[src/rtl/wc_tile_feeder_if.sv]
// Handshake bundle for wc_tile_feeder: serial sample stream in, 6-sample tile out.
// The master modport belongs to the side that sources samples and consumes tiles.
interface wc_tile_feeder_if #(
  parameter int unsigned DW  = 10,
  parameter int unsigned TAP = 6
);
  logic              s_valid;
  logic              s_ready;
  logic [DW-1:0]     s_data;
  logic              s_last;
  logic              t_valid;
  logic              t_ready;
  logic [DW*TAP-1:0] t_data;
  logic              t_last;

  modport master (
    output s_valid, s_data, s_last, t_ready,
    input  s_ready, t_valid, t_data, t_last
  );

  modport slave (
    input  s_valid, s_data, s_last, t_ready,
    output s_ready, t_valid, t_data, t_last
  );
endinterface

[src/rtl/wc_tile_feeder.sv]
// Builds overlapping TAP-sample tiles with stride STRIDE from a per-row sample stream,
// zero-padding the final tile of each row so every real sample lands in some tile.
module wc_tile_feeder #(
  parameter int unsigned DW     = 10,
  parameter int unsigned TAP    = 6,
  parameter int unsigned STRIDE = 2
) (
  input logic             clk,
  input logic             rst,
  wc_tile_feeder_if.slave bus
);

  localparam int unsigned FW = $clog2(TAP + 1);
  localparam logic [FW-1:0] FillFull = FW'(TAP);
  localparam logic [FW-1:0] FillKeep = FW'(TAP - STRIDE);

  if (STRIDE == 0 || STRIDE >= TAP) begin : g_param_check
    $error("wc_tile_feeder: TAP > STRIDE >= 1 is required");
  end

  typedef enum logic [1:0] {StFill, StPad, StDrain} state_e;

  state_e            state_q, state_d;
  logic [DW-1:0]     win_q [TAP];
  logic [DW-1:0]     win_d [TAP];
  logic [FW-1:0]     fill_q, fill_d;
  logic [DW*TAP-1:0] tile_q, tile_d;
  logic              t_valid_q, t_valid_d;
  logic              t_last_q, t_last_d;

  logic              full;
  logic              can_xfer;
  logic              accept;
  logic              xfer;
  logic              xfer_last;
  logic              shift;
  logic              wr_en;
  logic [FW-1:0]     wr_pos;
  logic [FW-1:0]     wr_next;
  logic [DW-1:0]     wr_data;
  logic [DW*TAP-1:0] win_flat;

  assign full          = (fill_q == FillFull);
  assign can_xfer      = !t_valid_q | bus.t_ready;
  assign bus.s_ready   = (state_q == StFill) & (!full | can_xfer);
  assign accept        = bus.s_valid & bus.s_ready;

  assign bus.t_valid   = t_valid_q;
  assign bus.t_data    = tile_q;
  assign bus.t_last    = t_last_q;

  always_comb begin
    win_flat = '0;
    for (int unsigned i = 0; i < TAP; i++) begin
      win_flat[DW*i +: DW] = win_q[i];
    end
  end

  // Next-state: FSM, window write position and stride shift.
  always_comb begin
    state_d   = state_q;
    fill_d    = fill_q;
    xfer      = 1'b0;
    xfer_last = 1'b0;
    shift     = 1'b0;
    wr_en     = 1'b0;
    wr_pos    = fill_q;
    wr_data   = '0;

    unique case (state_q)
      StFill: begin
        if (full && can_xfer) begin
          xfer   = 1'b1;
          shift  = 1'b1;
          fill_d = FillKeep;
          wr_pos = FillKeep;
        end
        if (accept) begin
          wr_en   = 1'b1;
          wr_data = bus.s_data;
          fill_d  = wr_next;
          if (bus.s_last) begin
            state_d = (wr_next == FillFull) ? StDrain : StPad;
          end
        end
      end
      StPad: begin
        wr_en  = 1'b1;
        fill_d = wr_next;
        if (wr_next == FillFull) begin
          state_d = StDrain;
        end
      end
      StDrain: begin
        if (can_xfer) begin
          xfer      = 1'b1;
          xfer_last = 1'b1;
          fill_d    = '0;
          state_d   = StFill;
        end
      end
      default: begin
        state_d = StFill;
      end
    endcase
  end

  assign wr_next = wr_pos + 1'b1;

  always_comb begin
    win_d = win_q;
    if (shift) begin
      for (int unsigned i = 0; i < TAP - STRIDE; i++) begin
        win_d[i] = win_q[i + STRIDE];
      end
    end
    // The write lands after the shift so a same-cycle accept goes to TAP-STRIDE.
    for (int unsigned i = 0; i < TAP; i++) begin
      if (wr_en && (wr_pos == FW'(i))) begin
        win_d[i] = wr_data;
      end
    end
  end

  always_comb begin
    tile_d    = tile_q;
    t_valid_d = t_valid_q;
    t_last_d  = t_last_q;
    if (xfer) begin
      tile_d    = win_flat;
      t_valid_d = 1'b1;
      t_last_d  = xfer_last;
    end else if (bus.t_ready) begin
      t_valid_d = 1'b0;
    end
  end

  always_ff @(posedge clk) begin
    if (rst) begin
      state_q   <= StFill;
      fill_q    <= '0;
      tile_q    <= '0;
      t_valid_q <= 1'b0;
      t_last_q  <= 1'b0;
      for (int unsigned i = 0; i < TAP; i++) begin
        win_q[i] <= '0;
      end
    end else begin
      state_q   <= state_d;
      fill_q    <= fill_d;
      tile_q    <= tile_d;
      t_valid_q <= t_valid_d;
      t_last_q  <= t_last_d;
      win_q     <= win_d;
    end
  end

  tile_hold_a: assert property (@(posedge clk) disable iff (rst)
    (t_valid_q && !bus.t_ready) |=> (t_valid_q && $stable(tile_q) && $stable(t_last_q)));

  fill_range_a: assert property (@(posedge clk) disable iff (rst) fill_q <= FillFull);

endmodule

[src/flat_wrapper.sv]
// flat-port wrapper written by rule: the top's interface ports become plain ports
module wc_tile_feeder_flat 
#(
  parameter int unsigned DW     = 10,
  parameter int unsigned TAP    = 6,
  parameter int unsigned STRIDE = 2
)
  (clk, rst, bus_s_valid, bus_s_data, bus_s_last, bus_t_ready, bus_s_ready, bus_t_valid, bus_t_data, bus_t_last);
  wc_tile_feeder_if #(.DW(DW), .TAP(TAP)) bus_i ();
  input logic clk;
  input logic rst;
  input wire logic [$bits(bus_i.s_valid)-1:0] bus_s_valid;
  input wire logic [$bits(bus_i.s_data)-1:0] bus_s_data;
  input wire logic [$bits(bus_i.s_last)-1:0] bus_s_last;
  input wire logic [$bits(bus_i.t_ready)-1:0] bus_t_ready;
  output wire logic [$bits(bus_i.s_ready)-1:0] bus_s_ready;
  output wire logic [$bits(bus_i.t_valid)-1:0] bus_t_valid;
  output wire logic [$bits(bus_i.t_data)-1:0] bus_t_data;
  output wire logic [$bits(bus_i.t_last)-1:0] bus_t_last;
  assign bus_i.s_valid = bus_s_valid;
  assign bus_i.s_data = bus_s_data;
  assign bus_i.s_last = bus_s_last;
  assign bus_i.t_ready = bus_t_ready;
  assign bus_s_ready = bus_i.s_ready;
  assign bus_t_valid = bus_i.t_valid;
  assign bus_t_data = bus_i.t_data;
  assign bus_t_last = bus_i.t_last;
  wc_tile_feeder #(.DW(DW), .TAP(TAP), .STRIDE(STRIDE)) u_core (.clk(clk), .rst(rst), .bus(bus_i));
endmodule
[config.mk]
export PLATFORM = asap7
export DESIGN_NAME = wc_tile_feeder_flat
export DESIGN_NICKNAME = d
export VERILOG_FILES = /design/src/rtl/wc_tile_feeder_if.sv /design/src/rtl/wc_tile_feeder.sv /design/src/flat_wrapper.sv
export SDC_FILE = /design/constraint.sdc
export NUM_CORES = 1
export LEC_CHECK = 0
export BUFFER_PORTS_ARGS = -buffer_cell BUFx2_ASAP7_75t_R
export CAP_MARGIN = 10
export CELL_PAD_IN_SITES_DETAIL_PLACEMENT = 1
export CELL_PAD_IN_SITES_GLOBAL_PLACEMENT = 2
export CORE_ASPECT_RATIO = 0.9
export CORE_MARGIN = 0.5
export CORE_UTILIZATION = 38
export CORNER = TC
export CTS_BUF_LIST = BUFx16f_ASAP7_75t_R
export DETAILED_ROUTE_END_ITERATION = 16
export GPL_ROUTABILITY_DRIVEN = 1
export PLACE_DENSITY_LB_ADDON = 0.1
export SKIP_CTS_REPAIR_TIMING = 1
export SYNTH_ARGS = -nofsm -noshare
export SYNTH_HDL_FRONTEND = slang
export SYNTH_SLANG_ARGS = --single-unit
[constraint.sdc]
# times in ps, capacitances in fF
create_clock -name clk -period 350 [get_ports clk]
set_clock_uncertainty 20 [all_clocks]
set_input_delay 17.5 -clock clk [delete_from_list [all_inputs] [get_ports clk]]
set_output_delay 17.5 -clock clk [all_outputs]
set_load 1 [all_outputs]
[asap7_excerpts/config.mk]
# Some lines of asap7/config.mk
# The design's config.mk overrides what is set with ?=.
export DONT_USE_CELLS          = *x1p*_ASAP7* *xp*_ASAP7*
export DONT_USE_CELLS          += SDF* ICG*
export IO_PLACER_H             ?= M4
export IO_PLACER_V             ?= M5
export PLACE_DENSITY ?= 0.60
export MIN_ROUTING_LAYER       ?= M2
export MIN_CLK_ROUTING_LAYER   ?= M4
export MAX_ROUTING_LAYER       ?= M7
[asap7_excerpts/tech.lef]
# Some lines of asap7/lef/asap7_tech_1x_201209.lef
LAYER M1
  TYPE ROUTING ;
  DIRECTION VERTICAL ;
  PITCH 0.036 ;
  WIDTH 0.018 ;
END M1
LAYER M2
  TYPE ROUTING ;
  DIRECTION HORIZONTAL ;
  WIDTH 0.018 ;
  PITCH 0.045 0.036 ;
END M2
LAYER M3
  TYPE ROUTING ;
  DIRECTION VERTICAL ;
  PITCH 0.036 ;
  WIDTH 0.018 ;
END M3
LAYER M4
  TYPE ROUTING ;
  DIRECTION HORIZONTAL ;
  PITCH 0.048 ;
  WIDTH 0.024 ;
END M4
LAYER M5
  TYPE ROUTING ;
  DIRECTION VERTICAL ;
  PITCH 0.048 ;
  WIDTH 0.024 ;
END M5
LAYER M6
  TYPE ROUTING ;
  DIRECTION HORIZONTAL ;
  PITCH 0.064 ;
  WIDTH 0.032 ;
END M6
LAYER M7
  TYPE ROUTING ;
  DIRECTION VERTICAL ;
  PITCH 0.064 ;
  WIDTH 0.032 ;
  TYPE ROUTING ;
  DIRECTION VERTICAL ;
END M7
# Some lines of asap7/lef/asap7sc7p5t_28_R_1x_220121a.lef
SITE asap7sc7p5t
  CLASS CORE ;
  SIZE 0.054 BY 0.270 ;
END asap7sc7p5t
[asap7_excerpts/setRC.tcl]
# Some lines of asap7/setRC.tcl
# kohm/um and fF/um, for estimates until the routed wires are extracted.
set_layer_rc -layer M2 -resistance 4.62311E-02 -capacitance 1.84542E-01
set_layer_rc -layer M3 -resistance 3.63251E-02 -capacitance 1.53955E-01
set_layer_rc -layer M4 -resistance 2.03083E-02 -capacitance 1.89434E-01
set_layer_rc -layer M5 -resistance 1.93005E-02 -capacitance 1.71593E-01
set_layer_rc -layer M6 -resistance 1.18619E-02 -capacitance 1.76146E-01
set_layer_rc -layer M7 -resistance 1.25311E-02 -capacitance 1.47030E-01
set_wire_rc -signal -resistance 3.23151E-02 -capacitance 1.73323E-01
set_wire_rc -clock -resistance 5.13971E-02 -capacitance 1.44549E-01
[asap7_excerpts/cells.lib]
/* Parts of the Liberty data used for synthesis and timing (excerpt, values as in the source). It
   holds, for a selection of cell families, the type with the most instances after synthesis (run
   1). Some cells of the worst setup path after synthesis (run 1) are included. Delay tables are
   given for some arcs of that path, cut to the rows and columns near its slews and loads. Units and
   nominal conditions, the same in each file, are given once. Everything else is left out. */
/* asap7/lib/NLDM/asap7sc7p5t_INVBUF_RVT_TT_nldm_220122.lib.gz */
library (asap7sc7p5t_INVBUF_RVT_TT_nldm_211120) {
  delay_model : table_lookup;
  capacitive_load_unit (1,ff);
  leakage_power_unit : "1pW";
  time_unit : "1ps";
  voltage_unit : "1V";
  nom_temperature : 25;
  nom_voltage : 0.7;
  operating_conditions (PVT_0P7V_25C) {
    process : 1;
    temperature : 25;
    voltage : 0.7;
  }
  cell (INVx1_ASAP7_75t_R) {
    area : 0.04374;
    leakage_power () {
      value : 51.1588;
    }
    pin (Y) {
      direction : output;
      function : "!A";
      max_capacitance : 46.08;
    }
    pin (A) {
      direction : input;
      capacitance : 0.619928;
    }
  }
}
/* asap7/lib/NLDM/asap7sc7p5t_OA_RVT_TT_nldm_211120.lib.gz */
library (asap7sc7p5t_OA_RVT_TT_nldm_211120) {
  lu_table_template (delay_template_7x7_x1) {
    variable_1 : input_net_transition;
    variable_2 : total_output_net_capacitance;
  }
  cell (OA211x2_ASAP7_75t_R) {
    area : 0.11664;
    leakage_power () {
      value : 158.446;
    }
    pin (Y) {
      direction : output;
      function : "(A1 * B * C) + (A2 * B * C)";
      max_capacitance : 92.16;
      timing () {
        related_pin : "A2";
        timing_sense : positive_unate;
        timing_type : combinational;
        cell_rise (delay_template_7x7_x1) {
          index_1 ("20, 40");
          index_2 ("1.44, 2.88");
          values ( \
            "29.9906, 34.1595", \
            "35.6082, 39.7212" \
          );
        }
      }
    }
    pin (A1) {
      direction : input;
      capacitance : 0.488092;
    }
    pin (A2) {
      direction : input;
      capacitance : 0.516908;
    }
    pin (B) {
      direction : input;
      capacitance : 0.393812;
    }
    pin (C) {
      direction : input;
      capacitance : 0.404454;
    }
  }
}
/* asap7/lib/NLDM/asap7sc7p5t_SEQ_RVT_TT_nldm_220123.lib */
library (asap7sc7p5t_SEQ_RVT_TT_nldm_220123) {
  lu_table_template (delay_template_7x7) {
    variable_1 : input_net_transition;
    variable_2 : total_output_net_capacitance;
  }
  cell (DFFHQNx1_ASAP7_75t_R) {
    area : 0.2916;
    leakage_power () {
      value : 229.737;
    }
    pin (QN) {
      direction : output;
      function : "IQN";
      max_capacitance : 46.08;
      timing () {
        related_pin : "CLK";
        timing_sense : non_unate;
        timing_type : rising_edge;
        cell_rise (delay_template_7x7) {
          index_1 ("5, 10");
          index_2 ("0.72, 1.44, 2.88");
          values ( \
            "46.8856, 51.7585, 59.6949", \
            "48.6113, 53.4897, 61.4278" \
          );
        }
      }
    }
    pin (CLK) {
      direction : input;
      capacitance : 0.474736;
    }
    pin (D) {
      direction : input;
      capacitance : 0.558822;
    }
    ff (IQN,IQNN) {
      clocked_on : "CLK";
      next_state : "!D";
    }
  }
}
/* asap7/lib/NLDM/asap7sc7p5t_SIMPLE_RVT_TT_nldm_211120.lib.gz */
library (asap7sc7p5t_SIMPLE_RVT_TT_nldm_211120) {
  lu_table_template (delay_template_7x7_x1) {
    variable_1 : input_net_transition;
    variable_2 : total_output_net_capacitance;
  }
  cell (NAND2x1_ASAP7_75t_R) {
    area : 0.08748;
    leakage_power () {
      value : 91.2355;
    }
    pin (Y) {
      direction : output;
      function : "(!A) + (!B)";
      max_capacitance : 46.08;
    }
    pin (A) {
      direction : input;
      capacitance : 0.990183;
    }
    pin (B) {
      direction : input;
      capacitance : 0.990331;
    }
  }
  cell (NOR2x1_ASAP7_75t_R) {
    area : 0.08748;
    pin (Y) {
      direction : output;
      function : "(!A * !B)";
      max_capacitance : 46.08;
      timing () {
        related_pin : "A";
        timing_sense : negative_unate;
        timing_type : combinational;
        cell_fall (delay_template_7x7_x1) {
          index_1 ("10, 20, 40");
          index_2 ("1.44, 2.88, 5.76");
          values ( \
            "12.9493, 17.715, 27.2421", \
            "16.4268, 21.2972, 30.6636", \
            "21.9899, 28.065, 37.7846" \
          );
        }
      }
    }
    pin (A) {
      direction : input;
      capacitance : 1.00136;
    }
    pin (B) {
      direction : input;
      capacitance : 1.01718;
    }
  }
  cell (OR5x1_ASAP7_75t_R) {
    area : 0.11664;
    pin (Y) {
      direction : output;
      function : "(A) + (B) + (C) + (D) + (E)";
      max_capacitance : 46.08;
      timing () {
        related_pin : "E";
        timing_sense : positive_unate;
        timing_type : combinational;
        cell_fall (delay_template_7x7_x1) {
          index_1 ("20, 40");
          index_2 ("1.44, 2.88");
          values ( \
            "52.9409, 60.2208", \
            "56.1852, 63.4548" \
          );
        }
      }
    }
    pin (A) {
      direction : input;
      capacitance : 0.516661;
    }
    pin (B) {
      direction : input;
      capacitance : 0.469667;
    }
    pin (C) {
      direction : input;
      capacitance : 0.468006;
    }
    pin (D) {
      direction : input;
      capacitance : 0.468636;
    }
    pin (E) {
      direction : input;
      capacitance : 0.505944;
    }
  }
}
-- Use of the excerpt's cells after synthesis (run 1)
- cells by type (cell ; number ; area of all instances (um^2)):
    DFFHQNx1 ; 127 ; 37.033
    NAND2x1 ; 117 ; 10.235
    INVx1 ; 81 ; 3.543
    OA211x2 ; 76 ; 8.865
    NOR2x1 ; 14 ; 1.225
    OR5x1 ; 1 ; 0.117
    types not in the excerpt (23) ; 201 ; 19.800
    all cells ; 617 ; 80.817

-- Cell delays on the worst setup path before layout (run 1)
No wires, ideal clock.
- path type: register -> register
- launch clock arrival: 0.0 ps
- arc by arc (cell ; arc ; edges ; input transition (ps) ; output load (fF) ; arc delay (ps) ; output arrival (ps)):
    DFFHQNx1 ; CLK to QN ; rise to rise ; 0.0 ; 2.62 ; 56.5 ; 56.5
    NOR2x1 ; A to Y ; rise to fall ; 34.9 ; 3.19 ; 27.4 ; 83.9
    OR5x1 ; E to Y ; fall to fall ; 31.3 ; 2.12 ; 58.2 ; 142.1
    NAND2x1 ; A to Y ; fall to rise ; 26.3 ; 2.90 ; 27.0 ; 169.2
    BUFx6f ; A to Y ; rise to rise ; 34.6 ; 7.59 ; 27.2 ; 196.4
    BUFx2 ; A to Y ; rise to rise ; 16.1 ; 5.23 ; 29.2 ; 225.6
    OA211x2 ; A2 to Y ; rise to rise ; 26.7 ; 0.56 ; 29.3 ; 254.9
- data arrival time: 254.9 ps
- data required time: 309.9 ps
- slack: 55.0 ps

==> flow_metrics.py, run 1 <==
metrics = {
    "outcome": {
        "status": "finished, final reports clean",
    },
    "power": {
        "power_density_nw_per_um2": 11400,
        "vdd_drop_max_v": 0.00588,
        "leakage_uw": 0.102,
    },
    "floorplan": {
        "io_pins": 78,
        "dieWidth_microns": 16.4,
        "rows": 51,
        "floorplan.initialDensity": 0.384,
        "die_area_sq_um": 243,
        "fp.dieH_microns": 14.8,
        "core_sq_um": 210,
    },
    "place": {
        "hpwl_mm": 1.35,
        "gp_congestion": 0.542,
        "io_buffers": 77,
    },
    "logic_synthesis": {
        "seq_area_frac_synth": 0.458,
        "ys_types": 29,
        "yosysWarnings": 1,
        "avgSynthCellArea_sq_um": 0.131,
        "syn_nets": 632,
        "synthesis.instances": 617,
        "ys_seq_elements": 127,
        "netlist_area_sq_um": 80.8,
    },
    "setup_path": {
        "critical_path_arrival_ps": 371,
        "critPathTopFamily": "simple AND/OR/NAND/NOR gates",
        "worstPathCellList": "NOR2x1, OR5x1, NAND2x1, BUFx24, NAND2x1, OA211x2",
        "worstSetupStartpointType": "register",
        "crit_path_top_delay_cell": "DFFHQNx1",
        "crit_type": "reg -> reg",
        "crit_fanout": 56,
        "cp_common_cell": "NAND2x1",
        "cp-end-kind": "register",
        "cpPeakStageDelay_ps": 62,
        "cp.buffers_inverters": 1,
        "required_ps": 380,
    },
    "global_routing": {
        "grt_pass1_wl_mm": 2.86,
        "grt_usage": 0.0953,
        "overflow": 0,
        "grt_max_degree": 57,
        "first_global_vias": 5265,
    },
    "final_layout": {
        "drive_gt1_frac": 0.371,
        "area_delta_synth_final_pct": 19.5,
        "final_cell_mix": "DFFHQNx1 (127), NAND2x1 (117), BUFx2 (98), INVx1 (83), OA211x2 (76)",
        "layout_commonest_cell": "DFFHQNx1",
        "regArea_sq_um": 37.0,
        "antenna_cells": 0,
        "fillers": 1328,
        "fin_nets": 729,
        "multi_input_area_sq_um": 36.7,
        "finish.utilization": 0.459,
    },
    "routing": {
        "drt-pass1-iter-count": 6,
        "drc": 0,
        "vias_per_cell": 6.94,
        "vias": 5742,
        "drt_iter0_drc": 133,
        "wl_per_cell_microns": 2.32,
        "ant_nets": 0,
        "wl_mm": 1.92,
    },
    "clocking": {
        "root_buffer": "BUFx16f",
        "insertion_delay_ps": 60,
        "clockBufferDepth": 2,
        "cts_tree": "done",
        "htree_levels": 4,
        "cts_buffers": 17,
        "clkSinkCount": 127,
        "clk_pin_slew_ps": 11,
    },
    "min_path": {
        "min_path_type": "in -> reg",
    },
    "timing": {
        "slew_headroom": 0.579,
        "setup_viol": 0,
        "setup_tns_ps": 0,
        "max_slew.worst_pin.slew_ps": 135,
        "fin_crit_ps": 341,
        "rsz0062_at_grt": "no",
        "fmax_mhz": 2940,
        "fin_crit_sh": 0.973,
        "hold_viol_final": 0,
        "slew_violations": 0,
    },
    "run": {
        "drv_cap": 0,
    },
}
## sequential cells by signal, indices dropped and copies added (netlist names)
signal              flops
u_core.bus.t_last       1
u_core.state_q          2
u_core.fill_q           3
u_core.win_flat        60
u_core.bus.t_valid      1
u_core.bus.t_data      60
## final timing paths
check / startpoint / endpoint / slack (ps) / cells after the start
hold reg to reg: u_core.win_flat[58] / u_core.win_flat[58] / 32 / 1
setup reg to reg: u_core.bus.t_valid / u_core.bus.t_data[16] / 9 / 6
hold / removal: bus_s_data[5] / u_core.win_flat[55] / 1 / 5
setup / recovery: u_core.bus.t_valid / u_core.bus.t_data[16] / 9 / 6
## cell usage after synthesis
master    count  area share
BUFx3         9      0.0097
INVx1        81       0.044
BUFx2        27       0.024
AND4x1        1      0.0013
OR5x1         1      0.0014
AND2x2       18       0.019
OR2x2         2      0.0022
XNOR2x2       1      0.0020
OAI22x1      10       0.018
AND5x1        1      0.0014
OR3x1         5      0.0054
OA31x2        1      0.0027
DFFHQNx1    127        0.46
AO21x1       40       0.043
AND3x1       24       0.026
AOI21x1      10       0.014
OR4x1         1      0.0013
INVx2         1     0.00072
OA211x2      76        0.11
NAND2x1     117        0.13
AND5x2        1      0.0036
OA21x2       21       0.027
OA22x2        1      0.0018
BUFx6f        4      0.0072
BUFx4f        1      0.0014
OAI21x1       1      0.0014
NOR2x1       14       0.015
AO32x1       19       0.027
AO22x1        2      0.0032
## tightest hold or removal path, stage by stage
cell and delay [ps]:
BUFx2 15, BUFx2 18, BUFx2 18, NAND2x1 12, OAI22x1 9
## final cells by class
cell class | count | area share
Clock buffer | 18 | 0.0598
Inverter | 82 | 0.0374
Timing Repair Buffer | 119 | 0.101
Sequential cell | 127 | 0.383
Clock inverter | 12 | 0.00694
Tap cell | 102 | 0.0308
Multi-Input combinational cell | 367 | 0.380
## stage by stage
| step | cell area [sq um] | total power [uW] | instances | hold WS [ps] | setup WS (ps) |
|---|---|---|---|---|---|
| floorplan | 80.8 | 532 | 617 | 6.84 | 55.0 |
| global placement | 88.6 | 550 | 776 | 27.1 | 35.1 |
| detailed placement | 88.6 | 550 | 776 | 27.9 | 25.6 |
| CTS | 95.1 | 1100 | 806 | -35.8 | 20.1 |
| global route | 96.6 | 1120 | 827 | 0.934 | 3.35 |
| finish | 96.6 | 1100 | 827 | 1.30 | 9.32 |
## layer usage
layer  vias to the layer above  wire [microns]  track usage
M6                           0               0            0
M2                        3177             869        0.241
M5                           0              34       0.0228
M3                         236             898        0.175
M1                        2282               -            -
M7                           -               0            0
M4                          47             116       0.0292
## power by group
group / switching [uW] / internal (uW) / leakage [uW]
registers: 8.33 / 452 / 0.0278
logic: 48.9 / 35.1 / 0.0647
clock network: 196 / 357 / 0.00977
## cell families after synthesis
group	after synthesis	synth area share
flops	127	0.458
buf+inv	123	0.0873
compound gates	181	0.249
xor+xnor	1	0.00198
simple gates	185	0.204
Note: power is estimated with default switching activity, not from simulation.
==> inputs of run 2 (changes only) <==
Clock period 350 ps to 320 ps, I/O delays scaled along.
==> run 2 against run 1 <==
Compared with the run above: the flow now finishes with violations (negative setup slack); register-to-register slack worse by 11 ps; power rose by 9.5%; clock-buffer cell count unchanged; sequential share of layout area shrank 0.28 points; clock power rose by 9.4%; hold slack improved by 0.75 ps; sequential power is 9.3% higher; die area did not move.
==> flow_metrics.py, run 2 (same netlist as run 1, synthesis figures left out) <==
metrics = {
    "clocking": {
        "root_buffer": "BUFx16f",
        "clkSinkCount": 127,
        "insertion_delay_ps": 59,
        "cts_tree": "done",
        "clk_pin_slew_ps": 11,
        "cts_buffers": 17,
        "htree_levels": 4,
        "clockBufferDepth": 2,
    },
    "setup_path": {
        "required_ps": 341,
        "critical_path_arrival_ps": 343,
        "cp-end-kind": "register",
        "crit_fanout": 47,
        "crit_type": "reg -> reg",
        "worstRegToRegCells": 6,
        "worstSetupStartpointType": "register",
    },
    "floorplan": {
        "floorplan.initialDensity": 0.384,
        "dieWidth_microns": 16.4,
        "io_pins": 78,
        "core_sq_um": 210,
        "rows": 51,
        "die_area_sq_um": 243,
        "fp.dieH_microns": 14.8,
    },
    "global_routing": {
        "grt_max_degree": 48,
        "grt_usage": 0.0953,
        "grt_pass1_wl_mm": 2.87,
        "overflow": 0,
        "first_global_vias": 5395,
    },
    "final_layout": {
        "fin_nets": 740,
        "drive_gt1_frac": 0.385,
        "regArea_sq_um": 37.0,
        "area_delta_synth_final_pct": 20.5,
        "layout_commonest_cell": "DFFHQNx1",
        "final_cell_mix": "DFFHQNx1 (126), NAND2x1 (116), BUFx2 (106), INVx1 (82), OA211x2 (76)",
        "fillers": 1349,
        "antenna_cells": 0,
        "final_cells": 837,
        "finish.utilization": 0.463,
        "multi_input_area_sq_um": 36.8,
    },
    "routing": {
        "m3_wirelength_microns": 926,
        "ant_nets": 0,
        "drc": 0,
        "wl_m2_microns": 826,
        "wl_per_cell_microns": 2.29,
        "drt-pass1-iter-count": 4,
        "routed.top_layer": "M5",
        "vias": 5787,
        "drt_iter0_drc": 135,
        "wl_m4_microns": 123,
        "vias_per_cell": 6.91,
        "wl_mm": 1.91,
    },
    "run": {
        "drv_cap": 0,
    },
    "timing": {
        "slew_headroom": 0.589,
        "worst_slack_ps": -2.11,
        "fmax_mhz": 3100,
        "slew_violations": 0,
        "fin_crit_ps": 322,
        "setup_viol": 1,
        "max_slew.worst_pin.slew_ps": 132,
        "hold_viol_final": 0,
        "fin_crit_sh": 1.01,
        "rsz0062_at_grt": "no",
        "setup_tns_ps": -2.11,
    },
    "power": {
        "power_density_nw_per_um2": 12300,
        "leakage_uw": 0.103,
        "power.total_uw": 1200,
        "vdd_drop_max_v": 0.00729,
    },
    "place": {
        "io_buffers": 77,
        "gp_congestion": 0.539,
        "hpwl_mm": 1.37,
        "dp_cells": 779,
        "pre_cts_ws_ps": 9.66,
    },
    "min_path": {
        "min_path_type": "in -> reg",
        "holdPathStages": 5,
    },
    "outcome": {
        "violations": "negative setup slack",
        "status": "complete, but fails checks",
    },
}
==> run 2: changes by cell type in the layout (fill, tap and decap cells not counted), moves of 2 or more <==
cell	change
BUFx2	+8
BUFx3	+2
INVx2	-2
INVx3	+2
==> run 2: worst max-delay path, cell delays in order, from the launching register on <==
cell and delay [ps]:
DFFHQNx1 63, NOR2x2 25, OR5x1 56, BUFx8 39, NAND2x1 25, OA211x2 29
OA21x2 22
==> run 2: metrics by stage <==
step                      cell area (sq um)  hold WS, ps
after global placement                 88.6         25.6
after detailed placement               88.6         26.5
final                                  97.4         2.05
after CTS                              95.1        -39.5
after floorplan                        80.8         5.34
after global routing                   97.4        0.963
==> run 2: final cells by class <==
cell class / count / area share
inverter: 82 / 0.0371
sequential: 127 / 0.381
timing repair buffer: 130 / 0.107
clock inverter: 11 / 0.00674
multi-input combinational: 367 / 0.378
tap: 102 / 0.0306
clock buffer: 18 / 0.0593
==> run 2: path summary, 6_finish.rpt <==
path / startpoint / to / slack, ps
min: bus_s_data[1] / u_core.win_flat[51] / 2
max: u_core.bus.t_valid / u_core.win_flat[0] / -2
min reg2reg: u_core.win_flat[58] / u_core.win_flat[58] / 32
max reg2reg: u_core.bus.t_valid / u_core.win_flat[0] / -2
==> run 2: layer usage <==
metal | GRT usage | vias up
M7 | 0 | -
M3 | 0.184 | 248
M5 | 0.0228 | 0
M1 | - | 2303
M2 | 0.234 | 3182
M4 | 0.0255 | 54
M6 | 0 | 0
==> run 2: report_power, final <==
| part | switching (uW) | internal (uW) |
|---|---|---|
| registers | 9.19 | 494 |
| clock network | 214 | 391 |
| logic | 53.5 | 39.3 |
| total | 276 | 925 |
==> inputs of run 3 (changes only) <==
Settings changed: GPL_TIMING_DRIVEN set to 0, RECOVER_POWER set to 50, SKIP_LAST_GASP set to 1.
==> run 3 against run 2 <==
Compared with the run above: the flow now finishes without violations; critical endpoint is now u_core.win_flat[45]; combinational power is 13% higher; fmax is 1.2% higher; utilization is 1.5 points higher; setup slack better by 3.7 ps; critical path type unchanged; routed wire length is 8.4% higher.
==> flow_metrics.py, run 3 (same netlist as run 1, synthesis figures left out) <==
metrics = {
    "timing": {
        "fmax_mhz": 3140,
        "worst_slack_ps": 1.57,
        "hold_viol_final": 0,
        "slew_violations": 0,
        "fin_crit_ps": 318,
        "max_slew.worst_pin.slew_ps": 113,
        "fin_crit_sh": 0.995,
        "slew_headroom": 0.646,
        "rsz0062_at_grt": "yes",
        "setup_viol": 0,
    },
    "floorplan": {
        "die_area_sq_um": 243,
        "core_sq_um": 210,
        "io_pins": 78,
        "dieWidth_microns": 16.4,
        "fp.dieH_microns": 14.8,
        "rows": 51,
        "floorplan.initialDensity": 0.384,
    },
    "final_layout": {
        "fillers": 1374,
        "finish.utilization": 0.478,
        "area_delta_synth_final_pct": 24.4,
        "drive_gt1_frac": 0.418,
        "fin_nets": 767,
        "final_cells": 867,
        "layout_commonest_cell": "BUFx2",
        "fin_area_sq_um": 101,
        "antenna_cells": 0,
        "final_cell_mix": "BUFx2 (127), DFFHQNx1 (126), NAND2x1 (116), INVx1 (81), OA211x2 (76)",
    },
    "global_routing": {
        "grt_max_degree": 17,
        "grt_pass1_wl_mm": 3.06,
        "grt_usage": 0.103,
        "overflow": 0,
        "first_global_vias": 5471,
    },
    "power": {
        "clock_power_share": 0.513,
        "p_int_uw": 956,
        "power.share.sequential": 0.403,
        "leakage_uw": 0.109,
        "power_density_nw_per_um2": 12400,
        "p_sw_frac": 0.234,
        "vdd_drop_max_v": 0.00497,
        "p_comb_frac": 0.084,
        "switchingPower_uw": 293,
    },
    "routing": {
        "drc": 0,
        "vias_per_cell": 6.91,
        "vias": 5989,
        "drt_iter0_drc": 128,
        "wl_per_cell_microns": 2.39,
        "ant_nets": 0,
        "wl_mm": 2.07,
        "drt-pass1-iter-count": 3,
    },
    "setup_path": {
        "crit_type": "reg -> reg",
        "cp-end-kind": "register",
        "worstSetupStartpointType": "register",
        "critical_path_arrival_ps": 342,
        "crit_fanout": 10,
        "required_ps": 344,
    },
    "place": {
        "io_buffers": 77,
        "pre_cts_ws_ps": -18.2,
        "hpwl_mm": 1.51,
        "gp_congestion": 0.553,
        "dp_cells": 796,
        "post_dp_cell_area_sq_um": 89.4,
    },
    "clocking": {
        "clk_pin_slew_ps": 12,
        "cts_buffers": 17,
        "clockBufferDepth": 2,
        "root_buffer": "BUFx16f",
        "cts_tree": "done",
        "htree_levels": 4,
        "clkSinkCount": 127,
        "insertion_delay_ps": 60,
    },
    "outcome": {
        "status": "finished, final reports clean",
    },
    "min_path": {
        "min_path_type": "in -> reg",
    },
    "run": {
        "drv_cap": 0,
    },
}
==> run 3: changes by cell type in the layout (fill, tap and decap cells not counted), sizes merged <==
cell  before  now
INV       93   95
BUF      148  176
==> run 3: power groups by stage <==
stage | Combinational, uW | Sequential [uW] | Clock, uW
6_report | 105 | 503 | 641
2_1_floorplan | 70.0 | 512 | 0
3_3_place_gp | 89.8 | 514 | 0
3_5_place_dp | 90.4 | 514 | 0
5_1_grt | 110 | 502 | 662
4_1_cts | 90.8 | 502 | 645
==> run 3: per-stage QoR <==
step	power, uW	setup TNS [ps]	hold WS, ps
after global routing	1270	-28.4	1.66
after floorplan	582	0	5.34
final	1250	0	3.13
after detailed placement	604	-840	25.9
after CTS	1240	-894	-40.0
after global placement	604	-776	25.8
==> run 3: path summary, 6_finish.rpt <==
kind | from | end | slack [ps] | depth (start not counted)
worst max-delay path | u_core.bus.t_valid | u_core.win_flat[45] | 2 | 7
worst min-delay path | bus_s_data[3] | u_core.win_flat[53] | 3 | 4
worst max register to register | u_core.bus.t_valid | u_core.win_flat[45] | 2 | 7
worst min register to register | u_core.win_flat[59] | u_core.win_flat[59] | 33 | 1
==> run 3: layer usage <==
| layer | vias to the layer above | GRT usage | routed length (microns) |
|---|---|---|---|
| M7 | - | 0 | 0 |
| M6 | 0 | 0 | 0 |
| M5 | 0 | 0.0284 | 45 |
| M4 | 55 | 0.0269 | 118 |
| M3 | 234 | 0.192 | 978 |
| M2 | 3340 | 0.261 | 931 |
| M1 | 2360 | - | - |
==> run 3: worst max-delay path, stage by stage, from the launching register on <==
cell and delay, ps:
DFFHQNx1 63, BUFx3 28, OR3x1 36, OR4x1 44
OA211x2 44, BUFx6f 27, NOR2x1 13, OA21x2 22
==> run 3: area by class of cell <==
type	count	area (sq um)	area share
Inverter	82	3.67	0.0366
Clock inverter	13	0.802	0.00798
Multi-Input combinational cell	367	36.9	0.367
Timing Repair Buffer	117	8.94	0.0889
Buffer	40	4.05	0.0403
Sequential cell	127	37.0	0.369
Tap cell	102	2.97	0.0296
Clock buffer	19	6.09	0.0606
